**src/rtl/ovi_issue_queue_pkg.sv**
```systemverilog
// Shared types and defaults for the OVI issue queue: entry layout and the
// bridge-facing issue/completion bus structures.
package ovi_issue_queue_pkg;

    localparam int OVI_IQ_DEPTH           = 4;
    localparam int OVI_IQ_MAX_OUTSTANDING = 4;
    localparam int OVI_VL_WIDTH           = 15;
    localparam int OVI_SEW_WIDTH          = 3;

    typedef struct packed {
        logic [31:0]              instr;
        logic [OVI_VL_WIDTH-1:0]  vl;
        logic [OVI_SEW_WIDTH-1:0] sew;
    } iq_entry_t;

    typedef struct packed {
        logic                     valid;
        logic [31:0]              instr;
        logic [OVI_VL_WIDTH-1:0]  vl;
        logic [OVI_SEW_WIDTH-1:0] sew;
    } core_issue_bus_t;

    typedef struct packed {
        logic        valid;
        logic [63:0] data;
    } core_completed_bus_t;

endpackage

```
**src/rtl/ovi_issue_queue_if.sv**
```systemverilog
// Decode push port plus bridge issue/completion handshake of the issue queue.
interface ovi_issue_queue_if import ovi_issue_queue_pkg::*; ();

    logic                     dec_valid;
    logic                     dec_ready;
    logic [31:0]              dec_instr;
    logic [OVI_VL_WIDTH-1:0]  dec_vl;
    logic [OVI_SEW_WIDTH-1:0] dec_sew;
    core_issue_bus_t          core_issue;
    logic                     core_halt;
    core_completed_bus_t      core_completed;

    modport master (
        output dec_valid, dec_instr, dec_vl, dec_sew, core_halt, core_completed,
        input  dec_ready, core_issue
    );

    modport slave (
        input  dec_valid, dec_instr, dec_vl, dec_sew, core_halt, core_completed,
        output dec_ready, core_issue
    );

endinterface

```
**src/rtl/ovi_sync_fifo.sv**
```systemverilog
// Generic synchronous FIFO with flush; DEPTH must be a power of two so the
// pointers wrap naturally.
module ovi_sync_fifo #(
    parameter  int WIDTH = 8,
    parameter  int DEPTH = 4,
    localparam int PTR_W = $clog2(DEPTH),
    localparam int CNT_W = $clog2(DEPTH + 1)
) (
    input  logic             i_clk,
    input  logic             i_rst_n,
    input  logic             i_push,
    input  logic             i_pop,
    input  logic             i_flush,
    input  logic [WIDTH-1:0] i_din,
    output logic [WIDTH-1:0] o_dout,
    output logic [CNT_W-1:0] o_count,
    output logic             o_full,
    output logic             o_empty
);

    localparam logic [CNT_W-1:0] DEPTH_C = CNT_W'(DEPTH);

    logic [WIDTH-1:0] r_mem [DEPTH];
    logic [PTR_W-1:0] r_wptr;
    logic [PTR_W-1:0] r_rptr;
    logic [CNT_W-1:0] r_count;
    logic             w_do_push;
    logic             w_do_pop;

    assign o_full    = (r_count == DEPTH_C);
    assign o_empty   = (r_count == '0);
    assign o_count   = r_count;
    assign o_dout    = r_mem[r_rptr];
    assign w_do_push = i_push && !o_full && !i_flush;
    assign w_do_pop  = i_pop && !o_empty && !i_flush;

    // Entry storage; contents are don't-care until written.
    always_ff @(posedge i_clk) begin
        if (w_do_push) begin
            r_mem[r_wptr] <= i_din;
        end
    end

    // Pointers and count; flush collapses the read pointer onto the write pointer.
    always_ff @(posedge i_clk) begin
        if (!i_rst_n) begin
            r_wptr  <= '0;
            r_rptr  <= '0;
            r_count <= '0;
        end else if (i_flush) begin
            r_rptr  <= r_wptr;
            r_count <= '0;
        end else begin
            if (w_do_push) begin
                r_wptr <= r_wptr + PTR_W'(1);
            end
            if (w_do_pop) begin
                r_rptr <= r_rptr + PTR_W'(1);
            end
            case ({w_do_push, w_do_pop})
                2'b10:   r_count <= r_count + CNT_W'(1);
                2'b01:   r_count <= r_count - CNT_W'(1);
                default: r_count <= r_count;
            endcase
        end
    end

endmodule

```
**src/rtl/ovi_issue_queue.sv**
```systemverilog
// In-order issue queue in front of the OVI bridge: buffers decoded vector
// instructions, gates issue on outstanding credit, registers completions.
module ovi_issue_queue import ovi_issue_queue_pkg::*; #(
    parameter  int DEPTH           = OVI_IQ_DEPTH,
    parameter  int MAX_OUTSTANDING = OVI_IQ_MAX_OUTSTANDING,
    parameter  int VL_WIDTH        = OVI_VL_WIDTH,
    parameter  int SEW_WIDTH       = OVI_SEW_WIDTH,
    localparam int CNT_W           = $clog2(DEPTH + 1),
    localparam int OUT_W           = $clog2(MAX_OUTSTANDING + 1)
) (
    input  logic               i_clk,
    input  logic               i_rst_n,
    ovi_issue_queue_if.slave   io_bus,
    input  logic               i_flush,
    output logic               o_wb_valid,
    output logic [63:0]        o_wb_data,
    output logic [CNT_W-1:0]   o_occupancy,
    output logic               o_vpu_idle,
    output logic               o_err_underflow
);

    localparam logic [OUT_W-1:0] MAX_OUT_C = OUT_W'(MAX_OUTSTANDING);

    iq_entry_t        w_din;
    iq_entry_t        w_head;
    core_issue_bus_t  w_issue;
    logic [CNT_W-1:0] w_count;
    logic             w_full;
    logic             w_empty;
    logic             w_push;
    logic             w_pop;
    logic             w_issue_valid;
    logic             w_comp_valid;
    logic [OUT_W-1:0] r_outstanding;
    logic             r_wb_valid;
    logic [63:0]      r_wb_data;
    logic             r_err_underflow;

    assign io_bus.dec_ready = !i_flush && !w_full;
    assign w_push           = io_bus.dec_valid && io_bus.dec_ready;
    assign w_issue_valid    = !w_empty && (r_outstanding < MAX_OUT_C) && !i_flush;
    assign w_pop            = w_issue_valid && !io_bus.core_halt;
    assign w_comp_valid     = io_bus.core_completed.valid;

    // Pack the decode fields into a queue entry.
    always_comb begin
        w_din       = '0;
        w_din.instr = io_bus.dec_instr;
        w_din.vl    = io_bus.dec_vl[VL_WIDTH-1:0];
        w_din.sew   = io_bus.dec_sew[SEW_WIDTH-1:0];
    end

    ovi_sync_fifo #(
        .WIDTH ($bits(iq_entry_t)),
        .DEPTH (DEPTH)
    ) u_fifo (
        .i_clk   (i_clk),
        .i_rst_n (i_rst_n),
        .i_push  (w_push),
        .i_pop   (w_pop),
        .i_flush (i_flush),
        .i_din   (w_din),
        .o_dout  (w_head),
        .o_count (w_count),
        .o_full  (w_full),
        .o_empty (w_empty)
    );

    // Present the head to the bridge; stale storage is hidden when empty.
    always_comb begin
        w_issue       = '0;
        w_issue.valid = w_issue_valid;
        if (!w_empty) begin
            w_issue.instr = w_head.instr;
            w_issue.vl    = w_head.vl;
            w_issue.sew   = w_head.sew;
        end else begin
            w_issue.instr = 32'd0;
            w_issue.vl    = '0;
            w_issue.sew   = '0;
        end
    end

    assign io_bus.core_issue = w_issue;

    // Instructions in the VPU; a completion with nothing outstanding saturates at zero.
    always_ff @(posedge i_clk) begin
        if (!i_rst_n) begin
            r_outstanding <= '0;
        end else begin
            case ({w_pop, w_comp_valid})
                2'b10: r_outstanding <= r_outstanding + OUT_W'(1);
                2'b01: begin
                    if (r_outstanding != '0) begin
                        r_outstanding <= r_outstanding - OUT_W'(1);
                    end else begin
                        r_outstanding <= r_outstanding;
                    end
                end
                default: r_outstanding <= r_outstanding;
            endcase
        end
    end

    // Sticky underflow flag, cleared only by reset.
    always_ff @(posedge i_clk) begin
        if (!i_rst_n) begin
            r_err_underflow <= 1'b0;
        end else if (w_comp_valid && (r_outstanding == '0)) begin
            r_err_underflow <= 1'b1;
        end else begin
            r_err_underflow <= r_err_underflow;
        end
    end

    // Writeback stage; data holds its last value between strobes.
    always_ff @(posedge i_clk) begin
        if (!i_rst_n) begin
            r_wb_valid <= 1'b0;
            r_wb_data  <= 64'd0;
        end else begin
            r_wb_valid <= w_comp_valid;
            if (w_comp_valid) begin
                r_wb_data <= io_bus.core_completed.data;
            end else begin
                r_wb_data <= r_wb_data;
            end
        end
    end

    assign o_wb_valid      = r_wb_valid;
    assign o_wb_data       = r_wb_data;
    assign o_err_underflow = r_err_underflow;
    assign o_occupancy     = w_count;
    assign o_vpu_idle      = (w_count == '0) && (r_outstanding == '0);

endmodule
```
**src/flat_wrapper.sv**
```systemverilog
// flat-port wrapper written by rule: the top's interface ports become plain ports
module ovi_issue_queue_flat import ovi_issue_queue_pkg::*;
#(
    parameter  int DEPTH           = OVI_IQ_DEPTH,
    parameter  int MAX_OUTSTANDING = OVI_IQ_MAX_OUTSTANDING,
    parameter  int VL_WIDTH        = OVI_VL_WIDTH,
    parameter  int SEW_WIDTH       = OVI_SEW_WIDTH,
    localparam int CNT_W           = $clog2(DEPTH + 1),
    localparam int OUT_W           = $clog2(MAX_OUTSTANDING + 1)
)
  (i_clk, i_rst_n, i_flush, o_wb_valid, o_wb_data, o_occupancy, o_vpu_idle, o_err_underflow, io_bus_dec_valid, io_bus_dec_instr, io_bus_dec_vl, io_bus_dec_sew, io_bus_core_halt, io_bus_core_completed, io_bus_dec_ready, io_bus_core_issue);
  ovi_issue_queue_if io_bus_i ();
  input  logic i_clk;
  input  logic i_rst_n;
  input  logic i_flush;
  output logic o_wb_valid;
  output logic [63:0] o_wb_data;
  output logic [CNT_W-1:0] o_occupancy;
  output logic o_vpu_idle;
  output logic o_err_underflow;
  input wire logic [$bits(io_bus_i.dec_valid)-1:0] io_bus_dec_valid;
  input wire logic [$bits(io_bus_i.dec_instr)-1:0] io_bus_dec_instr;
  input wire logic [$bits(io_bus_i.dec_vl)-1:0] io_bus_dec_vl;
  input wire logic [$bits(io_bus_i.dec_sew)-1:0] io_bus_dec_sew;
  input wire logic [$bits(io_bus_i.core_halt)-1:0] io_bus_core_halt;
  input wire logic [$bits(io_bus_i.core_completed)-1:0] io_bus_core_completed;
  output wire logic [$bits(io_bus_i.dec_ready)-1:0] io_bus_dec_ready;
  output wire logic [$bits(io_bus_i.core_issue)-1:0] io_bus_core_issue;
  assign io_bus_i.dec_valid = io_bus_dec_valid;
  assign io_bus_i.dec_instr = io_bus_dec_instr;
  assign io_bus_i.dec_vl = io_bus_dec_vl;
  assign io_bus_i.dec_sew = io_bus_dec_sew;
  assign io_bus_i.core_halt = io_bus_core_halt;
  assign io_bus_i.core_completed = io_bus_core_completed;
  assign io_bus_dec_ready = io_bus_i.dec_ready;
  assign io_bus_core_issue = io_bus_i.core_issue;
  ovi_issue_queue #(.DEPTH(DEPTH), .MAX_OUTSTANDING(MAX_OUTSTANDING), .VL_WIDTH(VL_WIDTH), .SEW_WIDTH(SEW_WIDTH)) u_core (.i_clk(i_clk), .i_rst_n(i_rst_n), .io_bus(io_bus_i), .i_flush(i_flush), .o_wb_valid(o_wb_valid), .o_wb_data(o_wb_data), .o_occupancy(o_occupancy), .o_vpu_idle(o_vpu_idle), .o_err_underflow(o_err_underflow));
endmodule
```
**config.mk**
```make
export PLATFORM = ihp-sg13g2
export DESIGN_NAME = ovi_issue_queue_flat
export DESIGN_NICKNAME = d
export VERILOG_FILES = /design/src/rtl/ovi_issue_queue_pkg.sv /design/src/rtl/ovi_issue_queue_if.sv /design/src/rtl/ovi_sync_fifo.sv /design/src/rtl/ovi_issue_queue.sv /design/src/flat_wrapper.sv
export SDC_FILE = /design/constraint.sdc
export NUM_CORES = 1
export LEC_CHECK = 0
export BUFFER_PORTS_ARGS = -buffer_cell sg13g2_buf_2
export CORE_UTILIZATION = 40
export CTS_CLUSTER_DIAMETER = 200
export DETAILED_ROUTE_END_ITERATION = 16
export GPL_TIMING_DRIVEN = 1
export SLEW_MARGIN = 20
export SYNTH_ARGS = -nofsm -noshare
export SYNTH_HDL_FRONTEND = slang
export SYNTH_SLANG_ARGS = --single-unit
```
**constraint.sdc**
```tcl
create_clock -name i_clk -period 1.9 [get_ports i_clk]
set_clock_uncertainty 0.1 [all_clocks]
set_input_delay 0.19 -clock i_clk [delete_from_list [all_inputs] [get_ports i_clk]]
set_output_delay 0.19 -clock i_clk [all_outputs]
set_load 0.01 [all_outputs]
```
---- Word level (Yosys, flattened, before mapping) ----
Memory sizes are Yosys's and may differ from the RTL's. A register that Yosys moved wholly into a read port is not among the register bits.
Index checks and enable logic that the tools add are counted.
storage, ports and cells
  register bits after elaboration ......... 76
  bits in latches ......................... 0
  RAM bits ................................ 200
  bits in read-only memories .............. 0
  output and inout port bits .............. 122
  memories ................................ 1
operators by class
  add/subtract/negate cells ............... 6
  multiply operators ...................... 0
  div/mod/pow operators ................... 0
  order comparisons ....................... 1
  equal/unequal tests ..................... 6
  shift-type cells ........................ 0
  mux-type cells .......................... 10
  bitwise logic cells ..................... 2
  reduce and logical (&&, ||, !) cells .... 24
memories
  memory               depth  width  rd ports  clocked after memory_dff  write ports  RTL line             text
  u_core.u_fifo.r_mem  4      50     1         1                         1            ovi_sync_fifo.sv:23  logic [WIDTH-1:0] r_mem [DEPTH];
operators by type and width
  operator             number
  $mux 50              1
  $pmux 3 s2           2
  $logic_and 1x1->1    11
  $mux 2               4
  $add 3x1->3 const B  2
  $logic_not 3->1      2
  $reduce_bool 2->1    3
  $sub 3x1->3 const B  2
  $add 2x1->2 const B  2
  $eq 2x1->1 const B   2
  $eq 2x2->1 const B   2
  $logic_not 1->1      4
  $reduce_and 2->1     2
  $eq 3x3->1 const B   1
  $lt 3x3->1 const B   1
  $mux 3               1
  $reduce_bool 3->1    1
  $mux 1               2
  $ne 2x1->1 const B   1
  $not 1->1            2
  $reduce_or 2->1      1

---- Longest topological paths before layout ----
Gate-level depths: netlist of run 1.
  word-level depth ........................ 11
  gate-level depth with buffers ........... 8
  gate-level depth less buffers ........... 4

---- Cells and area by module ----
From an unflattened synthesis of run 1, not the netlist that was laid out.
unflattened totals
  cell total of the unflattened synthesis .. 926
  area total of the unflattened synthesis .. 23015.7 um2
by module, submodules not included
  module           times used  cells an instance  area an instance (um2)  seq. area each (um2)
  ovi_sync_fifo    1           550                17120.7                 10238.7
  ovi_issue_queue  1           376                5895.0                  3380.2

---- Least setup slack after synthesis of run 1 ----
Ideal clock, no wire load.
  path kind ............................... input -> register
  start point ............................. input port i_flush
  end point ............................... memory u_core.u_fifo.r_mem[0][0] in the netlist's numbering
  setup time .............................. 0.122 ns
  arrival ................................. 0.992 ns
  data required time ...................... 1.678 ns
  slack ................................... 0.686 ns
  cell stages on the path ................. 8
  buffers on the path ..................... 4
  cell sequence ........................... buf_8 -> nand2b_2 -> buf_8 -> a21o_1 -> nor3_2 -> buf_4 -> buf_8 -> mux2_1
on the way
  word-level cells in the longest chain between the ends .. 7
ends and longest elaborated chain
  element                           RTL line                                    text
  from (decl)                       flat_wrapper.sv:15                          input logic i_flush;
  $logic_not 1->1 (*)               ovi_sync_fifo.sv:34, ovi_issue_queue.sv:39
  $logic_and 1x1->1                 ovi_issue_queue.sv:39                       assign io_bus.dec_ready = !i_flush && !w_full;
  $logic_and 1x1->1                 ovi_issue_queue.sv:40                       assign w_push = io_bus.dec_valid && io_bus.dec_ready;
  $logic_and 1x1->1                 ovi_sync_fifo.sv:34                         assign w_do_push = i_push && !o_full && !i_flush;
  $logic_and 1x1->1 (*)             ovi_sync_fifo.sv:34
  $mux 1 (*)                        ovi_sync_fifo.sv:39                         if (w_do_push) begin
  $mux 1 (implied by the code) (*)  ovi_sync_fifo.sv:40                         r_mem[r_wptr] <= i_din;
  to (decl)                         ovi_sync_fifo.sv:23
Mark *: on every way between the ends. The rest lies on a longest branch, timed or not.

==> run summary, run 1 <==
Crit path time final -> 1.734 ns
Slew margin rel. -> 0.8674
GR Overflow Total -> 0
Placed cell count -> 1464
Leading area contributor after synthesis -> dfrbpq_1
Routed wire length -> 46.28 mm
Reg2Reg Depth -> 6
Delay-heaviest family, CP -> flip-flops
Die X-Extent -> 276.0 um
DP HPWL -> 33.36 mm
Min-delay src -> io_bus_dec_valid
CP max-delay cell -> dfrbpq_1
Worst slew pin tran -> 0.3325 ns
FF-to-FF End -> u_core.u_fifo.r_mem[3][43]$_DFFE_PP_
TritonCTS clock tree -> done
Sw frac -> 0.1619
Clock sinks -> 278
Syn_area_per_cell -> 25.06 um^2
Tightest Hold Check Type -> primary input to flip-flop
Setup CP Type -> flip-flop to output pin
Tap Cells -> 0
First-pass GRT wire length -> 70.06 mm
Ratio of cells with drive above 1 in the final layout -> 0.1967
Cell internal pwr -> 13500 uW
R2r startpoint -> u_core.u_fifo.o_count[1]$_SDFFE_PP0P_
CP max stage delay -> 0.38 ns
Final period utilization -> 0.9129
Crit end category -> output pin
Largest net degree at the start of global routing -> 9
CORE AREA -> 57270 um^2
I/O pins -> 242
Wl on Metal2 -> 23.07 mm
Residual DRC -> 0
Post-DR wirelength/cell -> 28.35 um
DR vias -> 8596
GRT Total Usage -> 0.07894
Combinational power share -> 0.095
Buf/Inv on CP -> 2
DRT antenna net count -> 0
CP cell instances -> buf_4 > mux4_1 > and2_1 > buf_2
Pins Over Slew Limit -> 0
Initial core utilization -> 0.4056
Metal4 Routed Length -> 757 um
Unrepaired setup endpoints after global routing -> false
Clock power share -> 0.319
FF-to-FF setup slack -> 0.48 ns
P_leak -> 1.900 uW
Synth Instances -> 927
Via density -> 5.267
Register bit count reported by yosys -> 278
Max-fanout violation count -> 0
Vias in the first global route -> 9553
1st-pass router iterations -> 4
CP Data Required Time -> 1.61 ns
Synth Warn # -> 1
Die Ht -> 276.0 um
Final Non-Filler Cells -> 1632
Register share of total power -> 0.586
Initial antenna violation count -> 0
Psw -> 2609 uW
Sequential area share after synthesis -> 0.5864
Metal3 wire length -> 22.45 mm
Fmax -> 576.6 MHz
Detailed Route Iter0 Violations -> 395
Worst-Skew Late Latency -> 0.30 ns
Synth top area share -> 0.5864
Clock slew at the register clock pins of the worst setup and hold paths -> 0.03 ns
CTS buffer count -> 44
Worst Setup EP -> io_bus_core_issue[26]
Number of diodes -> 0
CP Data Arrival Time -> 1.44 ns
Placer Congestion -> 0.5341
Post-Syn Area -> 23230 um^2
Row cnt -> 63
H-tree depth -> 3
Fillers -> 2926
Post-layout util -> 0.5397
Area growth syn-to-layout -> 33.06%
Clock Tree Buf Depth -> 3
Max rail drop VDD -> 6223 uV
Total power divided by cell area -> 521.3 nW/um^2
Synth top area cells -> dfrbpq_1 (59%), mux2_1 (16%), mux4_1 (8.2%), nand2_1 (4.1%), buf_16 (2.9%)
Levels on crit path -> 4
Worst setup SP type -> flip-flop
Setup violators final -> 0
Root buffer cell -> buf_8
Run status -> finished, final reports clean
Max_cap viols -> 0
Unique masters post-synth -> 34
Final Net Count -> 1748
Final hold violation count -> 0
Die Area -> 76160 um^2
Port Buffers -> 241
Crit Path Max Fanout -> 8
Setup TNS -> 0 ns
-- tightest hold or removal path: stages --
cell     delay, ns
buf_2         0.06
and2_1        0.08
a21oi_1       0.08
nor4_1        0.04
-- stage by stage --
stage	power, uW	cell area (um^2)	setup slack [ns]	hold WS, ns
2_1_floorplan	10400	25240	0.6865	0.1869
3_3_place_gp	10840	26940	0.3642	0.1899
3_5_place_dp	10870	26940	0.3369	0.1944
4_1_cts	16200	30850	0.05415	0.001246
5_1_grt	16610	30900	0.04302	0.09756
6_report	16110	30900	0.1655	0.09765
-- metal layers --
layer,track usage,up-vias,share of wire
Metal1,-,4658,-
Metal3,0.1369,87,0.49
Metal2,0.1813,3851,0.50
Metal5,0,-,0
Metal4,0.001529,0,0.016
-- how the worst min path moves through the flow --
stage / to / cells after the start
floorplan: u_core.o_err_underflow$_SDFFE_PN0P_ / 2
global placement: u_core.o_wb_data[25]$_SDFFE_PN0P_ / 2
detailed placement: u_core.o_wb_data[10]$_SDFFE_PN0P_ / 2
CTS: u_core.u_fifo.r_mem[2][40]$_DFFE_PP_ / 2
global route: u_core.u_fifo.o_count[2]$_SDFFE_PP0P_ / 4
finish: u_core.u_fifo.o_count[2]$_SDFFE_PP0P_ / 4
-- repair_timing --
action | 4_1_cts | 5_1_grt
resized for setup | 0 | 1
hold buffers | 115 | 3
setup buffers | 0 | 0
endpoints found under the setup margin | 0 | 1
endpoints found under the hold margin | 243 | 4
-- flip-flops by register name, summed over array words and instances, names as in the netlist, named ones only --
| signal | count |
|---|---|
| u_core.u_fifo.r_mem | 200 |
| u_core.o_wb_data | 64 |
| u_core.r_outstanding | 3 |
| u_core.u_fifo.o_count | 3 |
| u_core.u_fifo.r_rptr | 2 |
| u_core.u_fifo.r_wptr | 2 |
| u_core.o_err_underflow | 1 |
| u_core.o_wb_valid | 1 |
-- cells in the final DEF, fill, tap and decap left out, drive strengths merged --
cell type / n
nand4: 1
a21oi: 73
nand2b: 1
dlygate4sd3: 118
nor2: 5
buf: 388
a21o: 3
and2: 55
nand3: 5
xnor2: 3
dfrbpq: 278
nand2: 130
inv: 7
nor3: 8
and3: 1
and4: 3
or3: 2
a221oi: 1
tiehi: 278
or4: 1
mux4: 50
or2: 1
mux2: 200
nor4: 2
nor2b: 4
nand3b: 1
o21ai: 12
xor2: 1
-- cells by family after synthesis --
group / share of synthesized area
compound gates: 0.03570
xor+xnor: 0.002500
buf+inv: 0.05867
flops: 0.5864
mux: 0.2383
other cells: 0.0003125
simple gates: 0.07820
-- cell usage after synthesis (all sizes together) --
cell and instances:
o21ai 12, nand3b 1, nor2b 4, mux4 50
xor2 1, mux2 200, xnor2 3, or2 1
nand2 130, dfrbpq 278, and3 1, a21oi 73
inv 6, nand3 5, buf 79, nand2b 1
nor4 2, a221oi 1, or3 2, nor3 8
tiehi 1, or4 1, nor2 5, a21o 3
nand4 1, and2 55, and4 3
-- power by group through the flow --
stage / clock (uW) / combinational (uW) / sequential [uW]
after detailed placement: 0 / 1360 / 9510
after CTS: 5220 / 1530 / 9450
after global placement: 0 / 1350 / 9490
final: 5140 / 1530 / 9440
after global routing: 5420 / 1670 / 9510
after floorplan: 0 / 1010 / 9390
-- cell type report --
| type | instances | area, um^2 | area share |
|---|---|---|---|
| clock buffer | 49 | 2027 | 0.06558 |
| inverter | 6 | 32.66 | 0.001057 |
| clock inverter | 1 | 7.258 | 0.0002348 |
| sequential | 278 | 13620 | 0.4407 |
| multi-input combinational | 563 | 8237 | 0.2665 |
| tie | 278 | 2018 | 0.06528 |
| timing repair buffer | 457 | 4964 | 0.1606 |
(Power assumes the default switching activity.)
==> run 2: changes to the inputs <==
--- a/config.mk
+++ b/config.mk
@@ -7,6 +7,7 @@
 export LEC_CHECK = 0
 export BUFFER_PORTS_ARGS = -buffer_cell sg13g2_buf_2
 export CORE_UTILIZATION = 40
+export CTS_BUF_LIST = sg13g2_buf_16
 export CTS_CLUSTER_DIAMETER = 200
 export DETAILED_ROUTE_END_ITERATION = 16
 export GPL_TIMING_DRIVEN = 1
==> run summary, run 2 (synthesis results as in run 1) <==
Run status -> finished, final reports clean
Crit end category -> output pin
Setup violators final -> 0
Max_cap viols -> 0
Post-CTS setup buffers -> 0
Worst-Skew Late Latency -> 0.26 ns
Total power divided by cell area -> 547.2 nW/um^2
Tightest Hold Check Type -> primary input to flip-flop
CORE AREA -> 57270 um^2
Final period utilization -> 0.9247
Placer Congestion -> 0.5341
Clock sinks -> 278
Clock Tree Buf Depth -> 3
GRT Total Usage -> 0.07643
First-pass GRT wire length -> 67.88 mm
Setup CP Type -> flip-flop to output pin
Worst setup SP type -> flip-flop
Ratio of cells with drive above 1 in the final layout -> 0.2050
Fillers -> 3018
Pins Over Slew Limit -> 0
Fmax -> 569.2 MHz
DR vias -> 8250
Crit path time final -> 1.757 ns
CTS buffer count -> 44
Clock power share -> 0.338
Root buffer cell -> buf_16
Via density -> 5.268
Worst hold slack -> 0.03314 ns
Placed cell count -> 1464
Max FFs per register -> 200
Die Area -> 76160 um^2
CP Data Required Time -> 1.61 ns
Area growth syn-to-layout -> 29.24%
Commonest non-fill, non-tap cells in the layout -> dfrbpq_1 (278), tiehi (278), buf_2 (258)
Unrepaired setup endpoints after global routing -> false
Psw -> 2639 uW
Port Buffers -> 241
DRT antenna net count -> 0
I/O pins -> 242
Final Net Count -> 1682
Initial antenna violation count -> 0
Die Ht -> 276.0 um
DP HPWL -> 33.36 mm
Final Non-Filler Cells -> 1566
Combinational power share -> 0.088
Register share of total power -> 0.575
Most flop-heavy register -> u_core.u_fifo.r_mem
Number of diodes -> 0
CP Data Arrival Time -> 1.47 ns
H-tree depth -> 3
1st-pass router iterations -> 4
TritonCTS clock tree -> done
P_leak -> 1.931 uW
Cell internal pwr -> 13780 uW
Residual DRC -> 0
Worst slew pin tran -> 0.3301 ns
Final hold violation count -> 0
Sw frac -> 0.1607
Routed wire length -> 44.61 mm
Setup TNS -> 0 ns
Max-fanout violation count -> 0
Post-DR wirelength/cell -> 28.49 um
Largest net degree at the start of global routing -> 9
Tap Cells -> 0
Die X-Extent -> 276.0 um
Detailed Route Iter0 Violations -> 331
Clock slew at the register clock pins of the worst setup and hold paths -> 0.02 ns
Crit Path Max Fanout -> 8
GR Overflow Total -> 0
Vias in the first global route -> 9229
Initial core utilization -> 0.4056
Row cnt -> 63
Max rail drop VDD -> 7100 uV
Slew margin rel. -> 0.8683
Total power -> 16430 uW
[run 2: power groups by stage]
stage / Combinational (uW) / Clock, uW / Sequential (uW)
after CTS: 1440 / 5630 / 9450
after detailed placement: 1360 / 0 / 9510
final: 1440 / 5550 / 9440
after global routing: 1580 / 5830 / 9520
after global placement: 1350 / 0 / 9490
after floorplan: 1010 / 0 / 9390
[run 2: cell type report]
| class | count | area (um^2) | area share |
|---|---|---|---|
| inverter | 6 | 32.66 | 0.001088 |
| sequential | 278 | 13620 | 0.4537 |
| clock buffer | 49 | 2223 | 0.07405 |
| timing repair buffer | 391 | 3881 | 0.1293 |
| clock inverter | 1 | 7.258 | 0.0002418 |
| tie | 278 | 2018 | 0.06721 |
| multi-input combinational | 563 | 8237 | 0.2744 |
[run 2: path summary, 6_finish.rpt]
path                            slack, ns                              endpoint  depth (start not counted)                                   from
worst max register to register       0.49  u_core.u_fifo.r_mem[3][43]$_DFFE_PP_                          6  u_core.u_fifo.o_count[1]$_SDFFE_PP0P_
worst min-delay path                 0.03      u_core.o_wb_data[6]$_SDFFE_PN0P_                          3               io_bus_core_completed[6]
worst max-delay path                 0.14                 io_bus_core_issue[26]                          4                              flip-flop
worst min register to register       0.20     u_core.o_wb_data[17]$_SDFFE_PN0P_                          2      u_core.o_wb_data[17]$_SDFFE_PN0P_
[run 2: critical path: stages (launching register included)]
cell      delay, ns
dfrbpq_1       0.38
buf_2          0.32
mux4_1         0.32
and2_1         0.10
buf_2          0.08
[run 2: routing by layer]
layer | track usage | up-vias | routed length [um]
Metal3 | 0.1356 | 64 | 22140
Metal2 | 0.1728 | 3652 | 22180
Metal5 | 0 | - | 27
Metal4 | 0.0003965 | 2 | 265
Metal1 | - | 4532 | -
[run 2: per-stage QoR]
step	cell area [um^2]	utilization	setup WS (ns)
after global placement	26940	0.4704	0.3642
after global routing	30020	0.5242	0.04945
final	30020	0.5242	0.1431
after CTS	30020	0.5242	0.09806
after floorplan	25240	-	0.6865
after detailed placement	26940	0.4704	0.3369
[run 2: timing repair]
action / 4_1_cts / 5_1_grt
gates resized for setup: 0 / 0
hold endpoints to repair: 52 / 0
hold buffers: 52 / 0
==> run 3: changes to the inputs <==
--- a/config.mk
+++ b/config.mk
@@ -6,7 +6,7 @@
 export NUM_CORES = 1
 export LEC_CHECK = 0
 export BUFFER_PORTS_ARGS = -buffer_cell sg13g2_buf_2
-export CORE_UTILIZATION = 40
+export CORE_UTILIZATION = 29
 export CTS_BUF_LIST = sg13g2_buf_16
 export CTS_CLUSTER_DIAMETER = 200
 export DETAILED_ROUTE_END_ITERATION = 16
==> run summary, run 3 (synthesis results as in run 1) <==
Most flop-heavy register -> u_core.u_fifo.r_mem
Max rail drop VDD -> 6565 uV
Die Area -> 101100 um^2
Worst path most repeated cell -> buf_2
R2r startpoint -> u_core.u_fifo.o_count[0]$_SDFFE_PP0P_
Slew margin rel. -> 0.8951
Via density -> 5.390
Setup TNS -> 0 ns
Setup CP Type -> flip-flop to output pin
Final Cell Area -> 30000 um^2
Final Net Count -> 1679
TritonCTS clock tree -> done
Setup violators final -> 0
Die Ht -> 318 um
DP Area -> 26950 um^2
Crit path time final -> 1.633 ns
Max FFs per register -> 200
Crit Path Max Fanout -> 8
Fillers -> 4735
Final hold violation count -> 0
Post-DR wirelength/cell -> 30.75 um
Placer Congestion -> 0.6047
I/O pins -> 242
Residual DRC -> 0
H-tree depth -> 3
1st-pass router iterations -> 4
Worst-Skew Late Latency -> 0.27 ns
CP max stage delay -> 0.30 ns
Reg2Reg Depth -> 6
Vias in the first global route -> 9295
Detailed Route Iter0 Violations -> 314
Area growth syn-to-layout -> 29.17%
Pins Over Slew Limit -> 0
Root buffer cell -> buf_16
Run status -> finished, final reports clean
P_leak -> 3.288 uW
CORE AREA -> 79080 um^2
Die X-Extent -> 318 um
Ratio of cells with drive above 1 in the final layout -> 0.2099
Max-fanout violation count -> 0
Fmax -> 612.3 MHz
Number of diodes -> 0
CTS buffer count -> 44
Clock Tree Buf Depth -> 3
Row cnt -> 74
Worst setup SP type -> flip-flop
Routed wire length -> 48.07 mm
Final period utilization -> 0.8596
Commonest non-fill, non-tap cells in the layout -> dfrbpq_1 (278), tiehi (278), buf_2 (263)
DRT antenna net count -> 0
Initial core utilization -> 0.2937
Min-delay src -> io_bus_core_completed[44]
Unrepaired setup endpoints after global routing -> false
GRT Total Usage -> 0.06128
GR Overflow Total -> 0
Tightest Hold Check Type -> primary input to flip-flop
Crit end category -> output pin
Worst slew pin tran -> 0.2630 ns
First-pass GRT wire length -> 71.42 mm
CP Data Required Time -> 1.61 ns
Clock sinks -> 278
Max_cap viols -> 0
Port Buffers -> 241
Clock slew at the register clock pins of the worst setup and hold paths -> 0.03 ns
CP cell instances -> buf_2 > buf_2 > mux4_1 > and2_1 > buf_2
Total power divided by cell area -> 550.1 nW/um^2
CP Data Arrival Time -> 1.34 ns
Initial antenna violation count -> 0
Slack of the critical path -> 0.2668 ns
CP max-delay cell -> mux4_1
Hold Path Depth -> 3
DP HPWL -> 36.66 mm
Worst slack, placed -> 0.3017 ns
Post-layout util -> 0.3794
Largest net degree at the start of global routing -> 9
DR vias -> 8425
Tap Cells -> 0
run 3: changes by cell type in the layout (fill, tap and decap cells not counted):
cell and change:
buf_1 -8, buf_2 +5, buf_4 +2, dlygate4sd3_1 -2
run 3: stage by stage:
step	std cells	power, uW	hold WS (ns)
global route	1563	17020	0.001642
finish	1563	16500	0.01843
floorplan	1204	10400	0.1869
global placement	1463	10860	0.1769
detailed placement	1463	10890	0.1869
CTS	1563	16590	0.0001516
run 3: layout make-up:
class                      count  area, um^2  area share
clock buffer                  49        2223     0.07409
clock inverter                 1       7.258   0.0002419
inverter                       6       32.66    0.001089
multi-input combinational    563        8237      0.2746
sequential                   278       13620      0.4539
tie                          278        2018     0.06725
timing repair buffer         388        3865      0.1288
run 3: power by group:
group | internal (uW) | total [uW] | switching, uW
combinational | 907 | 1460 | 552
sequential | 9120 | 9450 | 321
clock | 3750 | 5600 | 1840
total | 13800 | 16500 | 2720
run 3: worst paths after layout:
kind                                          end  slack (ns)
max                         io_bus_core_issue[39]        0.27
max reg2reg  u_core.u_fifo.r_mem[2][29]$_DFFE_PP_        0.42
min reg2reg   u_core.o_err_underflow$_SDFFE_PN0P_        0.19
min             u_core.o_wb_data[44]$_SDFFE_PN0P_        0.02
run 3: layer usage:
metal   vias to the layer above  wire length [um]  global-route usage
Metal1                     4520                 -                   -
Metal2                     3833             23150              0.1330
Metal3                       72             24570              0.1127
Metal4                        0               348           0.0005892
Metal5                        -                 0                   0
run 3: worst max-delay path, delay by kind of cell (launching register included):
kind          cells  cell delay (ns)
buf+inv           3             0.51
mux               1             0.30
flops             1             0.18
simple gates      1             0.09
run 3: repair_timing:
action	in CTS	in global routing
setup buffers	0	0
resized for setup	0	0
endpoints found under the hold margin	50	0
hold buffers	50	0
